### config.mk
export PLATFORM = asap7
export DESIGN_NAME = dmem_arbiter
export DESIGN_NICKNAME = d
export VERILOG_FILES = /design/src/rtl/dmem_arbiter.sv
export SDC_FILE = /design/constraint.sdc
export NUM_CORES = 1
export LEC_CHECK = 0
export BUFFER_PORTS_ARGS = -buffer_cell BUFx2_ASAP7_75t_R
export CAP_MARGIN = 10
export CORE_ASPECT_RATIO = 1.1
export CORE_MARGIN = 3
export CORE_UTILIZATION = 30
export CORNER = BC
export CTS_BUF_LIST = BUFx4_ASAP7_75t_R BUFx8_ASAP7_75t_R
export CTS_CLUSTER_DIAMETER = 30
export CTS_CLUSTER_SIZE = 40
export DETAILED_ROUTE_END_ITERATION = 8
export GPL_TIMING_DRIVEN = 1
export SLEW_MARGIN = 20
export SYNTH_ARGS = -nofsm -noshare
export SYNTH_HDL_FRONTEND = slang
export SYNTH_SLANG_ARGS = --single-unit
### constraint.sdc
# times in ps, capacitances in fF
create_clock -name clock -period 380 [get_ports clock]
set_clock_uncertainty 5 [all_clocks]
set_input_delay 38 -clock clock [delete_from_list [all_inputs] [get_ports clock]]
set_output_delay 38 -clock clock [all_outputs]
set_load 1 [all_outputs]
### src/rtl/dmem_arbiter.sv
// Two-port valid/ready arbiter and sequencer for the single-ported data_memory.
// Define DMEM_ARB_RR_EN for round-robin arbitration; otherwise port 0 has fixed priority.

package dmem_pkg;
  typedef logic [31:0] word;

  typedef enum logic {
    MEM_READ_EN  = 1'b0,
    MEM_WRITE_EN = 1'b1
  } mem_en_t;

  typedef struct packed {
    logic    mem_enable;
    mem_en_t mem_en;
    word     address;
    word     data_in;
  } data_memory_interface_t;
endpackage

module dmem_arbiter
  import dmem_pkg::*;
#(
  parameter int unsigned ADDR_LIMIT = 1024
) (
  input  logic                   clock,
  input  logic                   reset_n,
  input  logic [1:0]             req_valid,
  input  logic [1:0]             req_write,
  input  word  [1:0]             req_addr,
  input  word  [1:0]             req_wdata,
  output logic [1:0]             req_ready,
  output logic [1:0]             resp_valid,
  output logic                   resp_err,
  output word                    resp_rdata,
  output data_memory_interface_t mem_sig,
  input  word                    mem_rdata
);

  typedef enum logic [1:0] {
    IDLE,
    ACCESS,
    RESP
  } state_t;

  localparam word LIMIT = word'(ADDR_LIMIT);

  state_t     state_q, state_d;
  logic       grant_q, grant_d;
  logic       write_q, write_d;
  word        addr_q, addr_d;
  word        wdata_q, wdata_d;
  word        rdata_q, rdata_d;
  logic       err_q, err_d;
  logic       win;
  logic [1:0] ready;
  logic       in_range;

  assign in_range = addr_q < LIMIT;

`ifdef DMEM_ARB_RR_EN
  logic last_q, last_d;

  // On contention the port not granted last wins; a lone requester always wins.
  always_comb begin
    if (req_valid == 2'b11) win = ~last_q;
    else                    win = req_valid[1] & ~req_valid[0];
  end

  assign last_d = (state_q == IDLE && req_valid != 2'b00) ? win : last_q;

  always_ff @(posedge clock or negedge reset_n) begin
    if (!reset_n) last_q <= 1'b1;
    else          last_q <= last_d;
  end
`else
  assign win = ~req_valid[0];
`endif

  always_comb begin
    state_d = state_q;
    grant_d = grant_q;
    write_d = write_q;
    addr_d  = addr_q;
    wdata_d = wdata_q;
    rdata_d = rdata_q;
    err_d   = err_q;
    ready      = '0;
    resp_valid = '0;
    mem_sig    = '0;
    unique case (state_q)
      IDLE: begin
        if (req_valid != 2'b00) begin
          ready[win] = 1'b1;
          grant_d    = win;
          write_d    = req_write[win];
          addr_d     = req_addr[win];
          wdata_d    = req_wdata[win];
          state_d    = ACCESS;
        end
      end
      ACCESS: begin
        if (in_range) begin
          mem_sig.mem_enable = 1'b1;
          mem_sig.mem_en     = write_q ? MEM_WRITE_EN : MEM_READ_EN;
          mem_sig.address    = addr_q;
          mem_sig.data_in    = wdata_q;
          rdata_d            = write_q ? '0 : mem_rdata;
          err_d              = 1'b0;
        end else begin
          rdata_d = '0;
          err_d   = 1'b1;
        end
        state_d = RESP;
      end
      RESP: begin
        resp_valid[grant_q] = 1'b1;
        state_d             = IDLE;
      end
      default: state_d = IDLE;
    endcase
  end

  // State is IDLE while reset is held, so the accept strobe is masked explicitly.
  assign req_ready  = ready & {2{reset_n}};
  assign resp_rdata = rdata_q;
  assign resp_err   = err_q;

  always_ff @(posedge clock or negedge reset_n) begin
    if (!reset_n) begin
      state_q <= IDLE;
      grant_q <= 1'b0;
      write_q <= 1'b0;
      addr_q  <= '0;
      wdata_q <= '0;
      rdata_q <= '0;
      err_q   <= 1'b0;
    end else begin
      state_q <= state_d;
      grant_q <= grant_d;
      write_q <= write_d;
      addr_q  <= addr_d;
      wdata_q <= wdata_d;
      rdata_q <= rdata_d;
      err_q   <= err_d;
    end
  end

endmodule

======== Yosys cells after proc, flatten, opt, wreduce, memory -nomap -nowiden ========
Cells that the tools add are included.
word-level totals
  bits in registers ....................... 101
  word-level logic and storage cells ...... 43
  output and inout bits ................... 103
cells by class
  bitwise gates (word level) .............. 2
  $lt $le $gt $ge ......................... 5
  muxes and demuxes ....................... 21
  reductions and logical operators ........ 5
  eq/ne operators ......................... 3
operators by type and width
  operator                                                       number
  two-way mux 32 bit                                             6
  two-way mux 66 bit                                             2
  less-than comparator 32 x 11 -> 1 bit (second input constant)  1
  two-way mux 2 bit                                              4
  two-way mux 1 bit                                              6
  less-than comparator 1 x 2 -> 1 bit (second input constant)    2
  one-hot mux 2 bit (2 select lines)                             1
  AND 2 bit                                                      1
  demux 1 bit (select 1 bit)                                     2
  equality test 2 x 1 -> 1 bit (second input constant)           1
  equality test 2 bit (second input constant)                    1
  >= comparator 1 bit (second input constant)                    2
  logical AND 1 bit                                              2
  zero test 2 bit                                                1
  inequality test 2 bit (second input constant)                  1
  AND reduction 2 bit                                            1
  nonzero test 2 bit                                             1
  inverter 1 bit                                                 1

======== Logic depth before layout (Yosys ltp) ========
Gate-level depths: netlist of run 1.
  depth in word-level cells ............... 8
  depth in mapped cells ................... 7

======== Worst setup path after synthesis of run 1 ========
Ideal clock, no wire load.
  path type ............................... register -> output
  from .................................... register addr_q[25]
  to ...................................... output port mem_sig[10] in the netlist's numbering
  required time ........................... 337.0 ps
  arrival ................................. 155.6 ps
  slack ................................... 181.4 ps
  cell stages (with the launch flop) ...... 6
  cells stage by stage .................... DFFASRHQNx1 -> AND4x1 -> AND5x1 -> NAND3x2 -> BUFx3 -> NOR2x1
RTL lines
  item                    line  text
  from (decl)             50    word addr_q, addr_d;
  from (signal assigned)  141   addr_q <= addr_d;
  to (decl)               35    output data_memory_interface_t mem_sig,

==> results by group, run 1 <==
Power
  • Tot Pwr: 1.46 mW
  • Sequential Power Share: around 49%
  • Worst VDD drop: 6590 uV
  • PwrDens: approximately 14000 nW/um^2
  • Net Sw Power: just under 0.6 mW
  • Logic pwr share: a little over a third
  • Clock power frac: 15.9%
  • Switching part of the total: approximately 40%
  • Pleak: 49.1 nW
  • P_int: 0.872 mW

Setup path
  • Element type at the critical path end: output pin
  • Worst path bufs/invs: 2
  • Critical Path RT: ~340 ps
  • Arrival time worst endpoint: between 200 and 300 ps
  • Crit-path max FO: 24
  • R2R depth: 5
  • Worst-path cell chain: AND4x1, AND5x1, NAND3x2, BUFx6f, NOR2x1, BUFx2
  • Worst setup path category: reg2out
  • Delay-heaviest family, CP: simple AND/OR/NAND/NOR gates
  • Slowest-stage cell, CP: DFFASRHQNx1
  • Worst setup SP type: register
  • Max stage delay on crit path: roughly 47 ps
  • Critical path depth in cells: 6

Timing
  • Sum Neg Setup Slack: 0 ps
  • Final count of hold timing violations: 0
  • Tmin final: roughly 330 ps
  • Final setup viols: 0
  • Slew margin rel.: 38.9%
  • Hold_ws: around 3.9 ps
  • RSZ-0062 raised after global routing: false
  • Worst slew pin tran: between 150 and 200 ps
  • Max-slew violations: 0
  • Fin crit share: between 80% and 90%
  • Fmax: approximately 3100 MHz

Floorplanning
  • Num ports: about 270
  • Die width: 21.4 um
  • Cell Rows: a little over 60
  • Core area: 253 um^2
  • Die Area: about 500 um^2
  • Initial core utilization: 31.0%
  • Die height: around 23 um

Global routing
  • Vias in the first global route: a little over 6000
  • GRT overflow: 0
  • Largest net degree at the start of global routing: between 70 and 80
  • Tot GR Track Use: 6.11%
  • First-pass GRT wire length: 3.67 mm

Route
  • Post-route ant nets: 0
  • Drt pass-1 iters: 4
  • Via density: slightly above 6
  • Via count: between 6000 and 7000
  • DRC: 0
  • Post-DR wirelength/cell: 2.46 um
  • DR iter-0 viols: about 140
  • WL final: 2.55 mm

Yosys
  • Post-synth top area cell: DFFASRHQNx1
  • Mapped Area: about 80 um^2
  • Post-synthesis sequential area ratio: 48.7%
  • Cell count after synthesis: ~560
  • Seq cells post-synth: 101
  • Synth Area per Inst: roughly 0.14 um^2
  • Main synth FF type: DFFASRHQNx1
  • Count of cell types in the netlist: 24
  • Area share of the largest cell type after synthesis: between 40% and 50%
  • Ranking of synthesized cells by area: DFFASRHQNx1, AOI21x1, OA211x2
  • Synthesis warning total: 1
  • Asr flop ratio synth: 100%

Finish
  • Share of layout cells above drive strength 1: a little over two fifths
  • Diode count: 0
  • Nets: around 1100
  • Non-Filler Instances: roughly 1000
  • Fillers: 1315
  • Post-route cell area: roughly 110 um^2
  • Area growth syn-to-layout: 35.1%

Clock tree
  • Clock Latency Late Sink: about 50 ps
  • TritonCTS buffer count: 9
  • Max Buffers Root-to-Sink: 2
  • H-tree Lvls: 3
  • # Post-CTS Setup Buffers: 0
  • Root Buffer: BUFx4
  • CTS tree: built
  • Clock-pin slew on the worst setup and hold paths: roughly 25 ps
  • Clk sinks: between 100 and 150

Place
  • Dpl cells: 990
  • IO buf count: 246
  • DP Area: 101 um^2
  • Gp weighted congestion: around 0.52
  • DP Wirelength: ~2.1 mm

Job
  • Total of max-cap violations: 0

Hold path
  • WHS Path Cells: 4
  • Worst min path class: in2reg

Outcome
  • Status: finished, final reports clean
==> synth_stat cells, types with 3 or more instances <==
cell type,instances
DFFASRHQNx1,101
NOR2x1,43
INVx1,103
AO32x1,6
AO32x2,26
AND3x1,4
AND4x1,3
BUFx3,4
BUFx2,56
NAND2x1,67
AOI21x1,65
OA211x2,65
==> power groups by stage <==
stage	Combinational, mW	Clock, mW	Sequential (mW)
5_1_grt	0.547	0.250	0.723
4_1_cts	0.518	0.239	0.714
6_report	0.513	0.232	0.711
3_3_place_gp	0.507	0	0.725
3_5_place_dp	0.510	0	0.726
2_1_floorplan	0.450	0	0.689
==> metal layers <==
layer  global-route usage [%]  part of all wire, %  vias to the layer above  wire [um]
M4                       4.41                   14                      242        368
M5                       7.22                   19                        2        492
M7                          0                    0                        -          0
M1                          -                    -                     2407          -
M6                          0                    0                        0          0
M2                       9.79                   28                     3255        713
M3                       9.63                   38                      399        978
==> logic make-up after synthesis <==
group / share of synthesized area, %
AOI/OAI and AO/OA: 24.9
and+or+nand+nor: 14.2
other: 0.111
buffers and inverters: 12.0
DFF: 48.7
==> registers in the layout, indices dropped and copies added, names as in the netlist <==
signal	cells
write_q	1
resp_rdata	32
resp_err	1
wdata_q	32
addr_q	32
state_q	2
grant_q	1
==> path summary, 6_finish.rpt <==
| path | startpoint | to | slack, ps |
|---|---|---|---|
| worst max-delay path | addr_q[25] | mem_sig[27] | 52 |
| worst min-delay path | req_wdata[21] | wdata_q[21] | 4 |
| worst max register to register | state_q[1] | addr_q[18] | 121 |
| worst min register to register | addr_q[23] | addr_q[23] | 34 |
| max in group asynchronous | reset_n | wdata_q[5] | 280 |
| min in group asynchronous | reset_n | wdata_q[30] | 5 |
==> cells in the final DEF, fill, tap and decap left out, types with 4 or more instances in the layout <==
| master | count |
|---|---|
| AND3x1 | 4 |
| AO32x1 | 6 |
| AO32x2 | 26 |
| AOI21x1 | 65 |
| BUFx2 | 280 |
| BUFx4 | 9 |
| BUFx6f | 4 |
| DFFASRHQNx1 | 101 |
| INVx1 | 102 |
| NAND2x1 | 67 |
| NOR2x1 | 43 |
| OA211x2 | 65 |
| TIEHIx1 | 101 |
| TIELOx1 | 22 |
==> worst min-delay path, delay by kind of cell <==
kind	cells	cell delay (ps)
compound gates	2	23
buf+inv	2	15
==> through the flow <==
| step | util (%) | setup WS (ps) |
|---|---|---|
| global route | 41.9 | 37.6 |
| CTS | 41.9 | 63.9 |
| finish | 41.9 | 52.3 |
| global placement | 40.0 | 123 |
| detailed placement | 40.0 | 123 |
| floorplan | - | 181 |
==> timing repair <==
item,CTS,global route
hold endpoints to repair,60,0
setup endpoints to repair,0,0
resized for setup,0,0
hold buffers,34,0
==> layout make-up <==
| type | instances | area, um^2 | area share [%] |
|---|---|---|---|
| inverters | 105 | 4.68 | 4.41 |
| tie cells | 123 | 5.38 | 5.07 |
| clock inverters | 7 | 1.40 | 1.32 |
| well taps | 122 | 3.56 | 3.35 |
| clock buffers | 9 | 0.919 | 0.865 |
| repair buffers | 286 | 21.2 | 19.9 |
| flip-flops and latches | 101 | 38.3 | 36.1 |
| multi-input cells | 287 | 30.8 | 29.0 |
Note: power is estimated with default switching activity, not from simulation.
==> inputs of run 2 (changes only) <==
--- a/config.mk
+++ b/config.mk
@@ -16,6 +16,7 @@
 export CTS_CLUSTER_SIZE = 40
 export DETAILED_ROUTE_END_ITERATION = 8
 export GPL_TIMING_DRIVEN = 1
+export REMOVE_ABC_BUFFERS = 1
 export SLEW_MARGIN = 20
 export SYNTH_ARGS = -nofsm -noshare
 export SYNTH_HDL_FRONTEND = slang
==> run 2 against run 1 <==
Net effect:
- first-iteration DRC count grew 42%
- critical endpoint is now mem_sig[34]
- fmax grew 4.4%
- clock power shrank 4%
- routed wire length grew 0.70%
- non-clock buffer count grew 2
- combinational power is essentially flat
- critical path depth is the same
- largest cell class unchanged
==> results by group, run 2 (same netlist as run 1, synthesis figures left out) <==
Outcome
  • Status: finished, final reports clean

Power
  • Net Sw Power: 0.574 mW (-1.5%)
  • PwrDens: 13700 nW/um^2 (about the same)
  • Sequential Power Share: 49.2% (+0.4 points)
  • Tot Pwr: 1.45 mW (-0.46%)
  • Switching part of the total: 39.7% (-0.42 points)
  • Worst VDD drop: 3810 uV (-42%)
  • Clock power frac: 15.3% (-0.6 points)
  • P_int: 0.874 mW (+0.23%)
  • Pleak: 48.9 nW (-0.26%)
  • Logic pwr share: 35.5% (+0.3 points)

Finish
  • Most frequent cells in the layout: BUFx2, INVx1, DFFASRHQNx1, TIEHIx1, NAND2x1
  • Nets: 1081 (+0.19%)
  • Diode count: 0 (unchanged)
  • Non-Filler Instances: 1042 (+0.19%)
  • Final Core Density: 41.7% (-0.20 points)
  • Post-route cell area: 106 um^2 (-0.47%)
  • Share of layout cells above drive strength 1: 43.8% (+0.12 points)
  • Most common cell after layout, fill and taps aside: BUFx2
  • Fillers: 1326 (+0.84%)
  • Area growth syn-to-layout: 34.4%

Clock tree
  • TritonCTS buffer count: 9 (unchanged)
  • H-tree Lvls: 3 (unchanged)
  • PostCTS Resize Cnt: 0 (unchanged)
  • Clock-pin slew on the worst setup and hold paths: 24 ps (about the same)
  • Clk sinks: 101 (unchanged)
  • Root Buffer: BUFx4
  • CTS tree: built
  • # Post-CTS Setup Buffers: 0 (unchanged)
  • Max Buffers Root-to-Sink: 2 (unchanged)
  • Clock Latency Late Sink: 50 ps (about the same)

Timing
  • Worst slew pin tran: 210 ps (+14.3 ps)
  • Fin crit share: 82.6% (-3.6 points)
  • Sum Neg Setup Slack: 0 ps (unchanged)
  • Final setup viols: 0 (unchanged)
  • Max-slew violations: 0 (unchanged)
  • Tmin final: 314 ps (-13.8 ps)
  • Setup slack after layout: 66.1 ps (+13.8 ps)
  • Hold_ws: 4.92 ps (+1.00 ps)
  • Final count of hold timing violations: 0 (unchanged)
  • RSZ-0062 raised after global routing: false
  • Slew margin rel.: 34.4% (-4.5 points)
  • Fmax: 3190 MHz (+4.4%)

Setup path
  • FF-to-FF Start: state_q[1]
  • Critical Path RT: 337 ps (about the same)
  • Critical Path Source: addr_q[11]
  • Delay-heaviest family, CP: simple AND/OR/NAND/NOR gates
  • Arrival time worst endpoint: 271 ps (-14 ps)
  • Slowest-stage cell, CP: DFFASRHQNx1
  • Crit-path max FO: 25 (+4.2%)
  • R2R depth: 5 (unchanged)
  • Worst Setup EP: mem_sig[34]
  • R2r endpoint: addr_q[25]
  • Element type at the critical path end: output pin
  • Worst path bufs/invs: 2 (unchanged)
  • Critical path depth in cells: 6 (unchanged)
  • Max stage delay on crit path: 48 ps (about the same)
  • Worst setup SP type: register
  • Worst setup path category: reg2out
  • FF-to-FF setup slack: 114 ps (-7 ps)
  • Worst-path cell chain: AND4x1, AND5x1, NAND3x2, BUFx3, NOR2x1, BUFx2

Global routing
  • Vias in the first global route: 6003 (-2.1%)
  • Largest net degree at the start of global routing: 69 (-8.0%)
  • GRT overflow: 0 (unchanged)
  • Tot GR Track Use: 6.10% (-0.0091 points)
  • First-pass GRT wire length: 3.70 mm (+0.82%)

Hold path
  • Worst min path class: in2reg
  • WHS Path Cells: 4 (unchanged)

Place
  • Gp weighted congestion: 0.531 (+1.6%)
  • IO buf count: 246 (unchanged)
  • DP Area: 101 um^2 (about the same)
  • DP Wirelength: 2.06 mm (-0.85%)
  • Dpl cells: 993 (+0.30%)
  • Dpl ws: 112 ps (-10.8 ps)

Job
  • Total of max-cap violations: 0 (unchanged)

Route
  • Via density: 6.11 (+0.82%)
  • Via count: 6369 (+1.0%)
  • Post-DR wirelength/cell: 2.47 um (+0.51%)
  • DRC: 0 (unchanged)
  • Post-route ant nets: 0 (unchanged)
  • WL final: 2.57 mm (+0.70%)
  • Drt pass-1 iters: 4 (unchanged)
  • DR iter-0 viols: 195 (+42%)

Floorplanning
  • Die width: 21.4 um (unchanged)
  • Cell Rows: 61 (unchanged)
  • Initial core utilization: 31.0% (unchanged)
  • Num ports: 269 (unchanged)
  • Die Area: 492 um^2 (unchanged)
  • Core area: 253 um^2 (unchanged)
  • Die height: 23.0 um (unchanged)
## run 2: layout make-up
class / instances / area [um^2] / area share, %
clock buffers: 9 / 0.919 / 0.869
flip-flops and latches: 101 / 38.3 / 36.2
repair buffers: 288 / 21.2 / 20.0
clock inverters: 7 / 0.889 / 0.842
multi-input cells: 287 / 30.8 / 29.1
well taps: 122 / 3.56 / 3.37
tie cells: 123 / 5.38 / 5.09
inverters: 105 / 4.68 / 4.43
## run 2: worst min-delay path by stage
stage,start,end
after floorplan,reset_n,addr_q[0]
after global placement,addr_q[16],addr_q[16]
after detailed placement,addr_q[31],addr_q[31]
after CTS,req_addr[8],addr_q[8]
after global routing,req_addr[8],addr_q[8]
final,req_wdata[23],wdata_q[23]
## run 2: worst min-delay path, cell delays in order
cell     delay (ps)
BUFx2            10
INVx1             4
OA211x2          18
AOI21x1           5
## run 2: power by group through the flow
| stage | sequential [mW] | clock (mW) | combinational [mW] |
|---|---|---|---|
| finish | 0.712 | 0.222 | 0.515 |
| global route | 0.724 | 0.240 | 0.548 |
| CTS | 0.713 | 0.228 | 0.516 |
| detailed placement | 0.722 | 0 | 0.512 |
| global placement | 0.726 | 0 | 0.506 |
| floorplan | 0.701 | 0 | 0.437 |
## run 2: what timing repair did
item                                    CTS  global route
endpoints found under the hold margin    33             0
hold buffers                             33             0
endpoints found under the setup margin    0             0
## run 2: metal layers
| layer | part of all wire, % | track usage, % | up-vias | wire length, um |
|---|---|---|---|---|
| M1 | - | - | 2411 | - |
| M2 | 33 | 12.1 | 3337 | 844 |
| M3 | 35 | 8.82 | 495 | 888 |
| M4 | 23 | 6.19 | 124 | 579 |
| M5 | 10 | 3.90 | 2 | 260 |
| M6 | 0 | 0 | 0 | 0 |
| M7 | 0 | 0 | - | 0 |
==> inputs of run 3 (changes only) <==
==> constraint.sdc (replaced) <==
# times in ps, capacitances in fF
create_clock -name clock -period 295 [get_ports clock]
set_clock_uncertainty 5 [all_clocks]
set_input_delay 29.5 -clock clock [delete_from_list [all_inputs] [get_ports clock]]
set_output_delay 29.5 -clock clock [all_outputs]
set_load 1 [all_outputs]
==> run 3 against run 2 <==
Net effect:
- worst hold slack lost 1.8 ps
- first-iteration DRC count shrank 31%
- sequential power grew 27%
- critical path type unchanged
- critical endpoint is now mem_sig[15]
==> results by group, run 3 (same netlist as run 1, synthesis figures left out) <==
Outcome
  • Status: finished, final reports clean

Route
  • DRC: 0 (unchanged)
  • Via density: 5.87 (-3.9%)
  • Post-route ant nets: 0 (unchanged)
  • Via count: 7053 (+11%)
  • Post-DR wirelength/cell: 2.24 um (-9.3%)
  • WL final: 2.69 mm (+4.5%)
  • Drt pass-1 iters: 4 (unchanged)
  • DR iter-0 viols: 134 (-31%)

Setup path
  • Worst Setup EP: mem_sig[15]
  • Delay-heaviest family, CP: simple AND/OR/NAND/NOR gates
  • Arrival time worst endpoint: 249 ps (-22 ps)
  • R2r endpoint: addr_q[1]
  • Worst setup path category: reg2out
  • FF-to-FF setup slack: 51 ps (-63 ps)
  • Crit-path max FO: 18 (-28%)
  • Worst path bufs/invs: 2 (unchanged)
  • FF-to-FF Start: state_q[1]
  • Element type at the critical path end: output pin
  • Worst-path cell chain: AND4x1, AND5x2, NAND3x2, BUFx12f, NOR2x1, BUFx2
  • Critical Path Source: addr_q[12]
  • R2R depth: 7 (+2)
  • Max stage delay on crit path: 49 ps (about the same)
  • Slowest-stage cell, CP: DFFASRHQNx1
  • Critical Path RT: 261 ps (-77 ps)
  • Critical path depth in cells: 6 (unchanged)
  • Worst setup SP type: register

Timing
  • Slew margin rel.: 30.0% (-4.4 points)
  • Fmax: approximately 3500 MHz
  • Setup slack after layout: 11.6 ps (-54.4 ps)
  • Max-slew violations: 0 (unchanged)
  • Final setup viols: 0 (unchanged)
  • RSZ-0062 raised after global routing: false
  • Tmin final: between 200 and 300 ps
  • Final count of hold timing violations: 0 (unchanged)
  • Worst slew pin tran: 224 ps (+14.1 ps)
  • Fin crit share: 96.1%

Power
  • Logic pwr share: 40.5% (+5.0 points)
  • P_int: 1.27 mW (+46%)
  • PwrDens: 17200 nW/um^2 (+25%)
  • Switching part of the total: 37.2% (-2.5 points)
  • Net Sw Power: 0.754 mW (+31%)
  • Clock power frac: 14.9% (-0.4 points)
  • Sequential Power Share: 44.7% (-4.5 points)
  • Worst VDD drop: 5600 uV (+47%)
  • Pleak: 57.5 nW (+18%)

Clock tree
  • Root Buffer: BUFx4
  • # Post-CTS Setup Buffers: 0 (unchanged)
  • H-tree Lvls: 3 (unchanged)
  • CTS tree: built
  • Max Buffers Root-to-Sink: 2 (unchanged)
  • Clock-pin slew on the worst setup and hold paths: 24 ps (about the same)
  • TritonCTS buffer count: 9 (unchanged)
  • Clk sinks: 101 (unchanged)
  • Clock Latency Late Sink: 50 ps (about the same)

Global routing
  • Tot GR Track Use: 6.35% (+0.26 points)
  • Largest net degree at the start of global routing: 66 (-4.3%)
  • First-pass GRT wire length: 3.90 mm (+5.3%)
  • Vias in the first global route: 6612 (+10%)
  • GRT overflow: 0 (unchanged)

Finish
  • Nets: 1240 (+15%)
  • Area occupied by multi-input gates: 31.0 um^2 (+0.57%)
  • Diode count: 0 (unchanged)
  • Share of layout cells above drive strength 1: 52.2% (+8.4 points)
  • Area growth syn-to-layout: 50.0%
  • Most frequent cells in the layout: BUFx2, INVx1, DFFASRHQNx1, TIEHIx1, NAND2x1
  • Reg area: 38.3 um^2 (unchanged)
  • Non-Filler Instances: 1201 (+15%)
  • Fillers: 1378 (+3.9%)
  • Most common cell after layout, fill and taps aside: BUFx2

Hold path
  • Worst min path class: in2reg

Place
  • Dpl cells: 997 (+0.40%)
  • Dpl ws: 66.1 ps (-45.9 ps)
  • IO buf count: 246 (unchanged)
  • DP Wirelength: 2.12 mm (+2.8%)
  • Gp weighted congestion: 0.519 (-2.4%)

Floorplanning
  • Die width: 21.4 um (unchanged)
  • Die Area: 492 um^2 (unchanged)
  • Cell Rows: 61 (unchanged)
  • Core area: 253 um^2 (unchanged)
  • Num ports: 269 (unchanged)
  • Initial core utilization: 31.0% (unchanged)
  • Die height: 23.0 um (unchanged)

Job
  • Total of max-cap violations: 0 (unchanged)
==> run 3: power groups by stage <==
stage	clock network, mW	registers (mW)	logic, mW
after floorplan	0	0.903	0.563
after global placement	0	0.924	0.667
after detailed placement	0	0.920	0.674
after CTS	0.310	0.907	0.815
after global routing	0.324	0.920	0.870
final	0.301	0.906	0.821
==> run 3: worst min-delay path by stage <==
stage	slack [ps]	end	from	cells after the start
after floorplan	8	addr_q[0]	reset_n	0
after global placement	33	addr_q[16]	addr_q[16]	1
after detailed placement	34	addr_q[11]	addr_q[11]	1
after CTS	0.1	resp_rdata[5]	mem_rdata[5]	3
after global routing	-0.003	resp_rdata[14]	mem_rdata[14]	3
final	3	addr_q[25]	req_addr[57]	4
==> run 3: what timing repair did <==
action,4_1_cts,5_1_grt
endpoints found under the setup margin,0,16
hold buffers,166,22
gates resized for setup,0,3
hold endpoints to repair,97,23
==> run 3: per-layer routing <==
layer / part of all wire, % / wire length [um] / GRT usage (%) / vias to the layer above
M1: - / - / - / 2729
M2: 33 / 877 / 12.6 / 3689
M3: 36 / 972 / 9.40 / 512
M4: 21 / 564 / 5.95 / 121
M5: 10 / 274 / 4.22 / 2
M6: 0 / 0 / 0 / 0
M7: 0 / 0 / 0 / -
==> run 3: tightest hold or removal path: cells and delay by family <==
family                 cells  cell delay [ps]
AO/OA/AOI/OAI              2               24
buffers and inverters      1               11
AND/OR/NAND/NOR            1                5
==> run 3: area by class of cell <==
cell class | instances | area share, %
repair buffers | 447 | 28.2
clock inverters | 3 | 0.185
clock buffers | 13 | 1.31
well taps | 122 | 3.02
inverters | 105 | 3.97
flip-flops and latches | 101 | 32.5
multi-input cells | 287 | 26.2
tie cells | 123 | 4.56
==> run 3: stage by stage <==
step                total power, mW  util (%)  area [um^2]  TNS (ps)  hold WS, ps
floorplan                      1.47         -         79.1     -9357         7.60
global placement               1.59      40.3          102         0         33.2
detailed placement             1.59      40.3          102         0         33.9
CTS                            2.03      45.7          116         0        0.131
global route                   2.11      46.5          118         0     -0.00274
finish                         2.03      46.5          118         0         3.11
